File: config.mk
export PLATFORM = ihp-sg13g2
export DESIGN_NAME = pipe_hazard_ctrl
export DESIGN_NICKNAME = d
export VERILOG_FILES = /design/src/rtl/pipe_hazard_ctrl.sv
export SDC_FILE = /design/constraint.sdc
export NUM_CORES = 1
export LEC_CHECK = 0
export ABC_AREA = 1
export BUFFER_PORTS_ARGS = -buffer_cell sg13g2_buf_2
export CORE_ASPECT_RATIO = 1.5
export CORE_MARGIN = 24
export CORE_UTILIZATION = 45
export DETAILED_ROUTE_END_ITERATION = 10
export PLACE_DENSITY = 0.78
export SYNTH_ARGS = -nofsm -noshare
export SYNTH_HDL_FRONTEND = slang
export SYNTH_SLANG_ARGS = --single-unit
File: constraint.sdc
create_clock -name clk -period 2.7 [get_ports clk]
set_input_delay 0.135 -clock clk [delete_from_list [all_inputs] [get_ports clk]]
set_output_delay 0.135 -clock clk [all_outputs]
set_load 0.05 [all_outputs]
File: src/rtl/pipe_hazard_ctrl.sv
// ---------------------------------------------------------------------------
// pipe_hazard_ctrl
//   Hazard and forwarding controller for a 5-stage pipelined CPU datapath.
//   Shadows the destination/control fields of the instructions in EX and MEM,
//   drives the decode-stage forwarding mux selects, detects load-use and
//   flag-use hazards (stall PC/IF-ID, bubble ID/EX), flushes IF/ID on taken
//   branches resolved in decode, and counts stall/flush cycles (saturating).
//
// Ports:
//   clk, reset        clock (posedge) and asynchronous active-low reset
//   id_*              decode-stage instruction fields
//   forward_sel_a/b   00 regfile, 01 EX ALU result, 10 MEM write-back value
//   stall             hold PC and IF/ID
//   id_ex_bubble      zero write enables entering ID/EX
//   if_id_flush       discard the instruction currently in IF
//   stall_count       saturating count of stall cycles
//   flush_count       saturating count of flush cycles
// ---------------------------------------------------------------------------
module pipe_hazard_ctrl #(
    parameter int REG_W    = 5,
    parameter int ZERO_REG = 31,
    parameter int CNT_W    = 16
) (
    input  logic             clk,
    input  logic             reset,
    input  logic             id_valid,
    input  logic [REG_W-1:0] id_rn,
    input  logic [REG_W-1:0] id_rm,
    input  logic             id_uses_rn,
    input  logic             id_uses_rm,
    input  logic [REG_W-1:0] id_rd,
    input  logic             id_reg_write,
    input  logic             id_mem_read,
    input  logic             id_flag_set,
    input  logic             id_uses_flags,
    input  logic             id_branch_taken,
    output logic [1:0]       forward_sel_a,
    output logic [1:0]       forward_sel_b,
    output logic             stall,
    output logic             id_ex_bubble,
    output logic             if_id_flush,
    output logic [CNT_W-1:0] stall_count,
    output logic [CNT_W-1:0] flush_count
);

    localparam logic [REG_W-1:0] ZERO_IDX = REG_W'(ZERO_REG);
    localparam logic [CNT_W-1:0] CNT_MAX  = {CNT_W{1'b1}};
    localparam logic [CNT_W-1:0] CNT_ONE  = CNT_W'(1);

    // A slot is a forward source only if it holds a real register write to a
    // non-zero register; stores (reg_write=0) and bubbles never match.
    function automatic logic slot_hit(input logic             valid,
                                      input logic             reg_write,
                                      input logic [REG_W-1:0] rd,
                                      input logic [REG_W-1:0] r);
        return valid & reg_write & (rd == r) & (r != ZERO_IDX);
    endfunction

    // Younger (EX) result wins over MEM when both slots match.
    function automatic logic [1:0] fwd_sel(input logic uses,
                                           input logic ex_hit,
                                           input logic mem_hit);
        logic [1:0] sel;
        if (!uses) begin
            sel = 2'b00;
        end else if (ex_hit) begin
            sel = 2'b01;
        end else if (mem_hit) begin
            sel = 2'b10;
        end else begin
            sel = 2'b00;
        end
        return sel;
    endfunction

    // Shadow slots and counters
    logic             ex_valid_q,     ex_valid_d;
    logic [REG_W-1:0] ex_rd_q,        ex_rd_d;
    logic             ex_reg_write_q, ex_reg_write_d;
    logic             ex_mem_read_q,  ex_mem_read_d;
    logic             ex_flag_set_q,  ex_flag_set_d;
    logic             mem_valid_q,     mem_valid_d;
    logic [REG_W-1:0] mem_rd_q,        mem_rd_d;
    logic             mem_reg_write_q, mem_reg_write_d;
    logic [CNT_W-1:0] stall_count_q, stall_count_d;
    logic [CNT_W-1:0] flush_count_q, flush_count_d;

    // Combinational hazard terms
    logic ex_hit_rn_s, ex_hit_rm_s, mem_hit_rn_s, mem_hit_rm_s;
    logic load_use_s, flag_stall_s, stall_s, flush_s;

    // Slot matches, hazard detection and forward selects from ID + shadow state
    always_comb begin
        ex_hit_rn_s  = slot_hit(ex_valid_q,  ex_reg_write_q,  ex_rd_q,  id_rn);
        ex_hit_rm_s  = slot_hit(ex_valid_q,  ex_reg_write_q,  ex_rd_q,  id_rm);
        mem_hit_rn_s = slot_hit(mem_valid_q, mem_reg_write_q, mem_rd_q, id_rn);
        mem_hit_rm_s = slot_hit(mem_valid_q, mem_reg_write_q, mem_rd_q, id_rm);

        // Load result is not available until the load reaches MEM.
        load_use_s   = id_valid & ex_mem_read_q &
                       ((ex_hit_rn_s & id_uses_rn) | (ex_hit_rm_s & id_uses_rm));
        // Flags are written at the end of EX, so a consumer waits one cycle.
        flag_stall_s = id_valid & id_uses_flags & ex_valid_q & ex_flag_set_q;
        stall_s      = load_use_s | flag_stall_s;
        // A stalled branch is re-evaluated next cycle, so it must not flush yet.
        flush_s      = id_valid & id_branch_taken & ~stall_s;

        forward_sel_a = fwd_sel(id_uses_rn, ex_hit_rn_s, mem_hit_rn_s);
        forward_sel_b = fwd_sel(id_uses_rm, ex_hit_rm_s, mem_hit_rm_s);
        stall         = stall_s;
        id_ex_bubble  = stall_s;
        if_id_flush   = flush_s;
    end

    // Next state: advance the shadow pipeline and bump saturating counters
    always_comb begin
        mem_valid_d     = ex_valid_q;
        mem_rd_d        = ex_rd_q;
        mem_reg_write_d = ex_reg_write_q;

        if (id_valid && !stall_s) begin
            ex_valid_d     = 1'b1;
            ex_rd_d        = id_rd;
            ex_reg_write_d = id_reg_write;
            ex_mem_read_d  = id_mem_read;
            ex_flag_set_d  = id_flag_set;
        end else begin
            ex_valid_d     = 1'b0;
            ex_rd_d        = {REG_W{1'b0}};
            ex_reg_write_d = 1'b0;
            ex_mem_read_d  = 1'b0;
            ex_flag_set_d  = 1'b0;
        end

        if (stall_s && (stall_count_q != CNT_MAX)) begin
            stall_count_d = stall_count_q + CNT_ONE;
        end else begin
            stall_count_d = stall_count_q;
        end

        if (flush_s && (flush_count_q != CNT_MAX)) begin
            flush_count_d = flush_count_q + CNT_ONE;
        end else begin
            flush_count_d = flush_count_q;
        end
    end

    // State registers with asynchronous active-low reset
    always_ff @(posedge clk or negedge reset) begin
        if (!reset) begin
            ex_valid_q      <= 1'b0;
            ex_rd_q         <= {REG_W{1'b0}};
            ex_reg_write_q  <= 1'b0;
            ex_mem_read_q   <= 1'b0;
            ex_flag_set_q   <= 1'b0;
            mem_valid_q     <= 1'b0;
            mem_rd_q        <= {REG_W{1'b0}};
            mem_reg_write_q <= 1'b0;
            stall_count_q   <= {CNT_W{1'b0}};
            flush_count_q   <= {CNT_W{1'b0}};
        end else begin
            ex_valid_q      <= ex_valid_d;
            ex_rd_q         <= ex_rd_d;
            ex_reg_write_q  <= ex_reg_write_d;
            ex_mem_read_q   <= ex_mem_read_d;
            ex_flag_set_q   <= ex_flag_set_d;
            mem_valid_q     <= mem_valid_d;
            mem_rd_q        <= mem_rd_d;
            mem_reg_write_q <= mem_reg_write_d;
            stall_count_q   <= stall_count_d;
            flush_count_q   <= flush_count_d;
        end
    end

    assign stall_count = stall_count_q;
    assign flush_count = flush_count_q;

endmodule

* Yosys cells after proc, flatten, opt, wreduce, memory -nomap -nowiden
Cells that the tools add are included.
** Operators by class
- Reductions and logical operators :: 4
- Multiplexer cells :: 11
- Equal/unequal tests :: 8
- Order comparisons :: 0
- Add/sub/neg operators :: 2
- Bitwise logic cells :: 22
- Divide/modulo/power cells :: 0
- Shift-type cells :: 0
- Multipliers :: 0
** Operator list (count)
- 16-bit by 1-bit adder with 16-bit output, second input constant :: 2
- 16-bit inequality test, second input constant :: 2
- 5-bit == test :: 4
- 1-bit AND :: 19
- 2-bit two-way mux :: 6
- 5-bit inequality test, second input constant :: 2
- 5-bit two-way mux :: 1
- 1-bit two-way mux :: 4
- 1-bit logical AND :: 3
- 1-bit bitwise OR :: 2
- 1-bit logical NOT :: 1
- 1-bit NOT :: 1
** Storage, ports and cells
- Bits in writable memories :: 0
- Output and inout bits :: 39
- Memories kept :: 0
- Logic and storage cells :: 57
- Memory bits (read-only) :: 0
- Input bits :: 25
- Bits in registers :: 48
- Latch bits :: 0

* Longest topological paths before layout
Gate-level depths: netlist (run 1).
- Depth after elaboration :: 10
- Mapped depth :: 17
- Mapped depth without buffers :: 15

* Worst setup path before layout (run 1)
Ideal clock, no wire load.
- Path type :: register -> register
- Start point :: register flush_count_q[0], in the netlist flush_count[0]
- End point :: register flush_count_q[4], in the netlist flush_count[4]
- Buffers on the path :: 1
- Clock period less this slack :: 1.843 ns
- Data required time :: 2.580 ns
- Data arrival time :: 1.723 ns
- Path slack :: 0.857 ns
- Cell stages (with the launch flop) :: 12
- Library setup time :: 0.120 ns
- Path through :: dfrbpq_1 nand2_2 nor3_2 nand4_1 nor3_2 nand3_1 nor3_2 nand3_1 nand2_2 buf_8 nand2_2 nand2_2
** Between the ends
- Word-level cells in the longest chain between the ends :: 2
- Elaborated cells between the ends (all ways) :: 3
- Those cells by class :: 1 x add/sub; 1 x eq/ne; 1 x reduce/logical
** Ends and longest elaborated chain
- from (decl) :: RTL line 86 : logic [CNT_W-1:0] flush_count_q, flush_count_d;
- from (signal assigned) :: RTL line 160 : flush_count_q <= {CNT_W{1'b0}};
- from (signal assigned) :: RTL line 171 : flush_count_q <= flush_count_d;
- branches (longest 2 deep; another with 16-bit by 1-bit adder with 16-bit output)
Parallel ways; which one is timed is not known.
A chain may end at the register's enable or synchronous reset.

* Worst setup path in the final report (run 1)
- Start point :: register flush_count_q[0], in the netlist flush_count[0]
- End point :: register flush_count_q[5], in the netlist flush_count[5]
The elaborated chain is that of the path after synthesis.

==> results.sh, run 1 <==
export IMPL_first_iter_violations=115
export IMPL_layout_nets=412
export IMPL_io_buffers=63
export IMPL_taps=0
export IMPL_crit_required_ns=2.81
export IMPL_tns_ns=0
export IMPL_initial_core_util=0.4709
export IMPL_grt_util_all_layers=0.05476
export IMPL_cts_setup_buffers=0
export IMPL_ys_ff_latch=48
export IMPL_fin_crit_ns=2.274
export IMPL_io_pins=64
export IMPL_h_tree_depth=3
export IMPL_relSlewSlack=0.8861
export IMPL_clockRootBuffer="buf_4"
export IMPL_synth_most_common_cell="nand2_1"
export IMPL_worstPathArrival_ns=2.38
export IMPL_critPathCaptureType="flip-flop"
export IMPL_grt_antenna_before_repair=0
export IMPL_slew_viol_final=0
export IMPL_skew_ns=0.004903
export IMPL_wl_per_cell_um=22.85
export IMPL_pre_cts_ws_ns=0.4681
export IMPL_cts_sinks=48
export IMPL_synth_top_area_frac=0.4915
export IMPL_synth_common_cells="nand2_1, dfrbpq_1, nand3_1"
export IMPL_worstPathMaxFanout=8
export IMPL_critPathLaunchType="flip-flop"
export IMPL_via_per_inst=5.532
export IMPL_clockBufferDepth=2
export IMPL_ys_top_cells_by_area="dfrbpq_1, nand2_1, nand3_1, xnor2_1, nand2_2"
export IMPL_die_w_um=132.2
export IMPL_cts_resized=0
export IMPL_crit_type="flip-flop to flip-flop"
export IMPL_clk_pin_slew_ns=0.05
export IMPL_setup_slack_ns=0.4263
export IMPL_maxCapViolCount=0
export IMPL_holdWs_ns=0.05373
export IMPL_fin_crit_sh=0.8421
export IMPL_ys_dominant_reg_cell="dfrbpq_1"
export IMPL_dieHeight_um=174.3
export IMPL_status="finished, final reports clean"
export IMPL_ys_types=22
export IMPL_rsz0062_at_grt="false"
export IMPL_ys_seq_area_frac=0.4915
export IMPL_gp_congestion=0.4996
export IMPL_setup_viol=0
export IMPL_fill_cells=601
export IMPL_core_mm2=0.01016
export IMPL_antenna_cells=0
export IMPL_worst_pin_slew_ns=0.2857
export IMPL_power_density_mw_per_mm2=283.2
export IMPL_drv_fanout=0
export IMPL_avgSynthCellArea_um2=15.64
export IMPL_drc=0
export IMPL_drt_first_pass_iters=4
export IMPL_antenna_left=0
export IMPL_p_leak_nw=314.1
export IMPL_grt_max_degree=9
export IMPL_grt_pass1_wl_um=14060
export IMPL_rows=32
export IMPL_vias=2130
export IMPL_hp_class="input port to flip-flop"
export IMPL_finalHoldViolCount=0
export IMPL_die_area_mm2=0.02304
export IMPL_synthToLayoutAreaGrowth_pct=14.83
export IMPL_grt_pass1_vias=2159
export IMPL_hold_start="id_rd[1]"
export IMPL_ir_drop_uv=6744
export IMPL_timing_fmax_mhz=439.8
export IMPL_post_synth_top_area_cell="dfrbpq_1"
export IMPL_synth_area_mm2=0.004785
export IMPL_ctsHoldBuffers=0
export IMPL_yosys_warnings=1
export IMPL_clk_latency_ns=0.23
export IMPL_final_layout_size_suffix_gt1_frac=0.2649
export IMPL_drt_wl_total_um=8798
export IMPL_r2r_start="flush_count[0]"
export IMPL_grt_overflow=0
export IMPL_cts_tree="built"
export IMPL_syn_num_nets=331
export IMPL_synthCells=306
export IMPL_place_hpwl_um=7317
export IMPL_startpoint="flush_count[0]"
export IMPL_cts_made_buffers=9
-- report_power, final --
part | internal (mW) | total (mW) | switching [mW]
Combinational | 0.0829 | 0.231 | 0.148
Sequential | 1.02 | 1.06 | 0.0367
Clock | 0.123 | 0.270 | 0.147
-- kinds of logic after synthesis --
| kind of cell | synth area share |
|---|---|
| AND/OR/NAND/NOR | 0.3265 |
| buffers and inverters | 0.05726 |
| AO/OA/AOI/OAI | 0.02465 |
| XOR/XNOR | 0.1001 |
| flip-flops | 0.4915 |
-- worst max-delay path: stages (launching register included) --
cell	delay (ns)
dfrbpq_1	0.24
nand2_2	0.10
nor3_2	0.20
nand4_1	0.26
nor3_2	0.20
nand3_1	0.21
nor3_2	0.14
nand3_1	0.28
nand2_2	0.15
buf_1	0.25
nand2_2	0.09
nand2_2	0.03
-- per-stage QoR --
| step | instances | cell area (µm²) | util | total power, mW |
|---|---|---|---|---|
| after floorplan | 306 | 4785 | - | 1.219 |
| after global placement | 376 | 5363 | 0.5279 | 1.292 |
| after detailed placement | 376 | 5363 | 0.5279 | 1.302 |
| after CTS | 385 | 5494 | 0.5407 | 1.567 |
| after global routing | 385 | 5494 | 0.5407 | 1.615 |
| final | 385 | 5494 | 0.5407 | 1.556 |
-- cell usage in the layout (no fill, tap or decap), drive strengths merged, types with 7 or more instances in the layout --
cell type,instances
nand3,41
xnor2,21
nand2,78
inv,29
buf,89
nor2b,21
dfrbpq,48
nor3,12
nor2,8
a21oi,7
xor2,12
-- final timing paths --
kind                       slack [ns]  cells past startpoint              end
max in group asynchronous        1.98                      3   stall_count[4]
max reg2reg                      0.43                     11   flush_count[5]
min reg2reg                      0.22                      0  mem_reg_write_q
min in group asynchronous        0.16                      1   flush_count[0]
min                              0.05                      2       ex_rd_q[1]
max                              0.43                     11   flush_count[5]
-- routing by layer --
metal | GRT usage | vias to the layer above | wire length [µm]
Metal1 | - | 1176 | -
Metal2 | 0.1473 | 932 | 5133
Metal3 | 0.07931 | 22 | 3609
Metal4 | 0 | 0 | 55
Metal5 | 0 | - | 0
-- registers in the layout (all words and copies together), names as in the netlist --
name             flops
ex_reg_write_q       1
mem_rd_q             5
ex_rd_q              5
ex_flag_set_q        1
stall_count         16
ex_valid_q           1
flush_count         16
ex_mem_read_q        1
mem_reg_write_q      1
mem_valid_q          1
-- layout make-up --
type	count	area [µm²]	share of cell area
flip-flops and latches	48	2351	0.4280
multi-input cells	219	2159	0.3930
repair buffers	80	694.9	0.1265
inverters	29	157.9	0.02873
clock buffers	9	130.6	0.02378
(Power assumes the default switching activity.)
==> run 2, diff against run 1 <==
Settings changed: PLACE_DENSITY 0.78 to 0.81.
Clock period 2.7 ns to 1.9 ns, I/O delays scaled along.
==> run 2 against run 1 <==
Sequential share of layout area is 1.6 points lower. First-iteration DRC count down 19%. Die area unchanged. Maximum frequency rose by 34%. Sequential cell count stayed put. Count of clock-buffer cells in the layout unchanged. Via count grew 6.2%. Non-clock buffer count is 16 higher. Hold slack worse by 0.027 ns.
==> results.sh, run 2 (synthesis gave the netlist of run 1 again) <==
export IMPL_vias=2262
export IMPL_fill_cells=583
export IMPL_grt_antenna_before_repair=0
export IMPL_core_mm2=0.01016
export IMPL_drv_fanout=0
export IMPL_p_leak_nw=305.1
export IMPL_layout_nets=428
export IMPL_drt_first_pass_iters=4
export IMPL_rsz0062_at_grt="false"
export IMPL_place_hpwl_um=7572
export IMPL_regToRegSetupSlack_ns=0.20
export IMPL_cts_made_buffers=9
export IMPL_io_pins=64
export IMPL_rows=32
export IMPL_fin_util=0.5616
export IMPL_timing_fmax_mhz=589.9
export IMPL_grt_pass1_wl_um=14750
export IMPL_ir_drop_uv=4273
export IMPL_grt_util_all_layers=0.05714
export IMPL_clockRootBuffer="buf_4"
export IMPL_taps=0
export IMPL_crit_type="flip-flop to flip-flop"
export IMPL_holdWs_ns=0.02656
export IMPL_antenna_cells=0
export IMPL_h_tree_depth=3
export IMPL_critPathCaptureType="flip-flop"
export IMPL_cpPeakStageDelay_ns=0.23
export IMPL_critPathLaunchType="flip-flop"
export IMPL_synthToLayoutAreaGrowth_pct=19.26
export IMPL_final_common_cell="buf_2"
export IMPL_status="finished, final reports clean"
export IMPL_grt_max_degree=9
export IMPL_via_per_inst=5.641
export IMPL_drt_wl_total_um=9430
export IMPL_worstPathCellList="nand2_2 > nor3_2 > nand4_1 > nor3_2 > nand3_1 > nor3_2 > nand3_1 > buf_2 > buf_2 > nand3_1 > nand2_1"
export IMPL_maxCapViolCount=0
export IMPL_design_area_mm2=0.005706
export IMPL_cts_tree="built"
export IMPL_fin_crit_ns=1.695
export IMPL_grt_pass1_vias=2271
export IMPL_relSlewSlack=0.9108
export IMPL_fin_crit_sh=0.8922
export IMPL_power_density_mw_per_mm2=390.9
export IMPL_finalHoldViolCount=0
export IMPL_die_area_mm2=0.02304
export IMPL_clockBufferDepth=2
export IMPL_clk_pin_slew_ns=0.04
export IMPL_worstPathMaxFanout=8
export IMPL_clk_latency_ns=0.23
export IMPL_worstPathArrival_ns=1.81
export IMPL_drc=0
export IMPL_hp_class="input port to flip-flop"
export IMPL_skew_ns=0.007735
export IMPL_dieHeight_um=174.3
export IMPL_crit_path_top_delay_cell="dfrbpq_1"
export IMPL_initial_core_util=0.4709
export IMPL_totalPowerFinal_mw=2.231
export IMPL_slew_viol_final=0
export IMPL_worst_pin_slew_ns=0.2237
export IMPL_antenna_left=0
export IMPL_grt_overflow=0
export IMPL_dpl_cell_area_mm2=0.005431
export IMPL_tns_ns=0
export IMPL_die_w_um=132.2
export IMPL_setup_viol=0
export IMPL_first_iter_violations=93
export IMPL_io_buffers=63
export IMPL_final_layout_size_suffix_gt1_frac=0.2743
export IMPL_crit_required_ns=2.01
export IMPL_final_cell_mix="buf_2, nand2_1, dfrbpq_1"
export IMPL_wl_per_cell_um=23.52
export IMPL_cts_sinks=48
export IMPL_gp_congestion=0.5136
[run 2: worst max-delay path: cells and delay by family (launching register included)]
kind                   cells  cell delay, ns
AND/OR/NAND/NOR            9            1.08
buffers and inverters      2            0.27
flip-flops                 1            0.23
[run 2: cell type report]
class / instances / area (µm²) / area share
Multi-Input combinational cell: 219 / 2165 / 0.3793
Clock buffer: 9 / 130.6 / 0.02289
Sequential cell: 48 / 2353 / 0.4124
Inverter: 29 / 157.9 / 0.02766
Timing Repair Buffer: 96 / 899.9 / 0.1577
[run 2: repair_timing]
action,CTS,global route
hold buffers,1,6
setup buffers,0,2
endpoints found under the hold margin,1,6
setup endpoints to repair,0,11
gates resized for setup,0,7
[run 2: metal layers]
layer   vias to the layer above  wire length, µm  global-route usage
Metal5                        -                6                   0
Metal4                        2              110                   0
Metal3                       35             3803             0.07870
Metal2                     1016             5510              0.1589
Metal1                     1209                -                   -
[run 2: stage by stage]
step / worst slack (ns) / cells
floorplan: 0.05697 / 306
global placement: 0.1413 / 383
detailed placement: 0.1117 / 383
CTS: 0.03420 / 393
global route: 0.01030 / 401
finish: 0.2049 / 401
[run 2: power breakdown]
part | total [mW] | switching [mW] | internal, mW
sequential | 1.50 | 0.0524 | 1.45
clock | 0.388 | 0.213 | 0.174
combinational | 0.342 | 0.214 | 0.128
total | 2.23 | 0.479 | 1.75
[run 2: path summary, 6_finish.rpt]
path,startpoint,to,cells past startpoint
hold reg to reg,ex_reg_write_q,mem_reg_write_q,0
hold / removal,id_reg_write,ex_reg_write_q,2
min in group asynchronous,reset,flush_count[6],1
setup reg to reg,stall_count[1],stall_count[4],11
setup / recovery,stall_count[1],stall_count[4],11
max in group asynchronous,reset,flush_count[9],3
==> run 3, diff against run 2 <==
Settings changed: ABC_AREA 1 to unset, PLACE_DENSITY 0.81 to 0.7.
==> run 3 against run 2 <==
Count of clock-buffer cells in the layout unchanged. Area after synthesis decreased by 7.7%. Clock power decreased by 3%. Largest cell class unchanged. Synthesized cell count decreased by 26%. Combinational power increased by 8.5%. Register-to-register slack improved by 0.02 ns.
==> results.sh, run 3 <==
export IMPL_crit_type="flip-flop to output pin"
export IMPL_final_cell_mix="buf_2, dfrbpq_1, xor2_1"
export IMPL_taps=0
export IMPL_stdcell_count=318
export IMPL_cts_tree="built"
export IMPL_place_hpwl_um=6838
export IMPL_clockRootBuffer="buf_4"
export IMPL_antenna_cells=0
export IMPL_ys_dominant_reg_cell="dfrbpq_1"
export IMPL_fin_crit_ns=1.763
export IMPL_holdWs_ns=0.08029
export IMPL_avgSynthCellArea_um2=19.53
export IMPL_power_density_mw_per_mm2=431.4
export IMPL_first_iter_violations=85
export IMPL_io_pins=64
export IMPL_vias=1871
export IMPL_wl_per_cell_um=26.73
export IMPL_startpoint="ex_rd_q[3]"
export IMPL_grt_antenna_before_repair=0
export IMPL_die_w_um=128.9
export IMPL_multi_input_area_mm2=0.001920
export IMPL_synth_common_cells="dfrbpq_1, xor2_1, nand2_1, xnor2_1, and2_1"
export IMPL_dieHeight_um=169.3
export IMPL_synth_most_common_cell="dfrbpq_1"
export IMPL_worstPathCellList="or2_2 > a221oi_1 > a22oi_1 > o21ai_1 > buf_2 > buf_1 > nor2_1 > buf_2"
export IMPL_fin_crit_sh=0.9277
export IMPL_final_common_cell="buf_2"
export IMPL_yosys_warnings=1
export IMPL_core_mm2=0.009449
export IMPL_dp_cells=298
export IMPL_synth_area_mm2=0.004414
export IMPL_drt_wl_total_um=8499
export IMPL_worst_pin_slew_ns=0.3551
export IMPL_grt_util_all_layers=0.05583
export IMPL_die_area_mm2=0.02182
export IMPL_post_synth_top_area_cell="dfrbpq_1"
export IMPL_setup_viol=0
export IMPL_worstPathArrival_ns=1.67
export IMPL_slew_viol_final=0
export IMPL_clockBufferDepth=2
export IMPL_setup_slack_ns=0.1373
export IMPL_initial_core_util=0.4672
export IMPL_regToRegSetupSlack_ns=0.22
export IMPL_r2r_start="ex_rd_q[3]"
export IMPL_status="finished, final reports clean"
export IMPL_timing_fmax_mhz=567.3
export IMPL_grt_overflow=0
export IMPL_crit_required_ns=1.80
export IMPL_ys_seq_area_frac=0.5327
export IMPL_fill_cells=525
export IMPL_clk_latency_ns=0.23
export IMPL_dpl_cell_area_mm2=0.005006
export IMPL_ir_drop_uv=5081
export IMPL_finalHoldViolCount=0
export IMPL_ys_ff_latch=48
export IMPL_grt_pass1_wl_um=13170
export IMPL_design_area_mm2=0.005291
export IMPL_maxCapViolCount=0
export IMPL_worstPathMaxFanout=6
export IMPL_tns_ns=0
export IMPL_final_layout_size_suffix_gt1_frac=0.2767
export IMPL_fin_util=0.5599
export IMPL_critical_path_top_delay_family="compound AO/OA/AOI/OAI gates"
export IMPL_ys_types=30
export IMPL_drt_first_pass_iters=6
export IMPL_grt_max_degree=9
export IMPL_io_buffers=63
export IMPL_p_leak_nw=287.5
export IMPL_relSlewSlack=0.8584
export IMPL_seqCellArea_mm2=0.002351
export IMPL_gp_congestion=0.4930
export IMPL_regToRegEndpoint="flush_count[12]"
export IMPL_skew_ns=0.002550
export IMPL_hp_class="input port to asynchronous set/reset pin"
export IMPL_rr_worst_depth=9
export IMPL_layout_nets=345
export IMPL_synthCells=226
export IMPL_syn_num_nets=251
export IMPL_critPathLaunchType="flip-flop"
export IMPL_cts_sinks=48
export IMPL_synthToLayoutAreaGrowth_pct=19.85
export IMPL_cpPeakStageDelay_ns=0.25
export IMPL_h_tree_depth=3
export IMPL_cp_common_cell="buf_2"
export IMPL_totalPowerFinal_mw=2.283
export IMPL_via_per_inst=5.884
export IMPL_antenna_left=0
export IMPL_pre_cts_ws_ns=0.2019
export IMPL_path_buf_inv=3
export IMPL_cts_made_buffers=9
export IMPL_synth_top_area_frac=0.5327
export IMPL_ys_top_cells_by_area="dfrbpq_1, xor2_1, xnor2_1, nand2_1, and2_1"
export IMPL_clk_pin_slew_ns=0.04
export IMPL_rows=31
export IMPL_grt_pass1_vias=1978
export IMPL_drv_fanout=0
export IMPL_drc=0
export IMPL_crit_path_top_delay_cell="a22oi_1"
export IMPL_critPathCaptureType="output pin"
==> run 3: cell count changes after synthesis, moves of 7 or more <==
cell / before / now
nand2_1: 54 / 20
and4_1: 0 / 8
and2_1: 1 / 13
xor2_1: 12 / 25
nand3_1: 41 / 11
inv_1: 29 / 12
nand2_2: 24 / 0
a21oi_1: 7 / 0
nor2b_1: 21 / 0
==> run 3: cell families (layout without fill, tap and decap cells) <==
family,after synthesis,in the layout,synth area share
AO/OA/AOI/OAI,13,13,0.03534
buffers and inverters,16,108,0.03247
flip-flops,48,48,0.5327
multiplexers,3,3,0.01233
XOR/XNOR,45,45,0.1480
AND/OR/NAND/NOR,101,101,0.2392
==> run 3: worst max path at each step <==
stage                            to  depth (start not counted)
finish                  if_id_flush                          8
global route            if_id_flush                          8
CTS                     if_id_flush                          7
detailed placement  flush_count[12]                          7
global placement    flush_count[12]                          7
floorplan           stall_count[12]                          5
==> run 3: worst reg2reg max path, stage delays in order, from the launching register on <==
cell and delay (ns):
dfrbpq_1 0.20, or2_2 0.14, a221oi_1 0.22, a22oi_1 0.25
o21ai_1 0.15, buf_2 0.12, buf_1 0.08, buf_1 0.19
nor3_1 0.10, xor2_1 0.10
==> run 3: layout make-up <==
class                           instances  share of cell area
Timing Repair Buffer                   86              0.1536
Clock buffer                            9             0.02469
Multi-Input combinational cell        162              0.3628
Sequential cell                        48              0.4444
Inverter                               13             0.01440
==> run 3: power breakdown <==
group	internal (mW)	switching [mW]
Combinational	0.129	0.241
Clock	0.174	0.204
Sequential	1.47	0.0613
==> run 3: metal layers <==
metal,vias to the layer above,routed length [µm],GRT usage
Metal4,0,84,0.0004212
Metal1,1013,-,-
Metal5,-,0,0
Metal2,833,5019,0.1487
Metal3,25,3396,0.08110
==> run 3: timing repair <==
item,CTS,global route
setup buffers,0,3
endpoints found under the hold margin,3,5
resized for setup,0,0
endpoints found under the setup margin,0,1
hold buffers,3,5
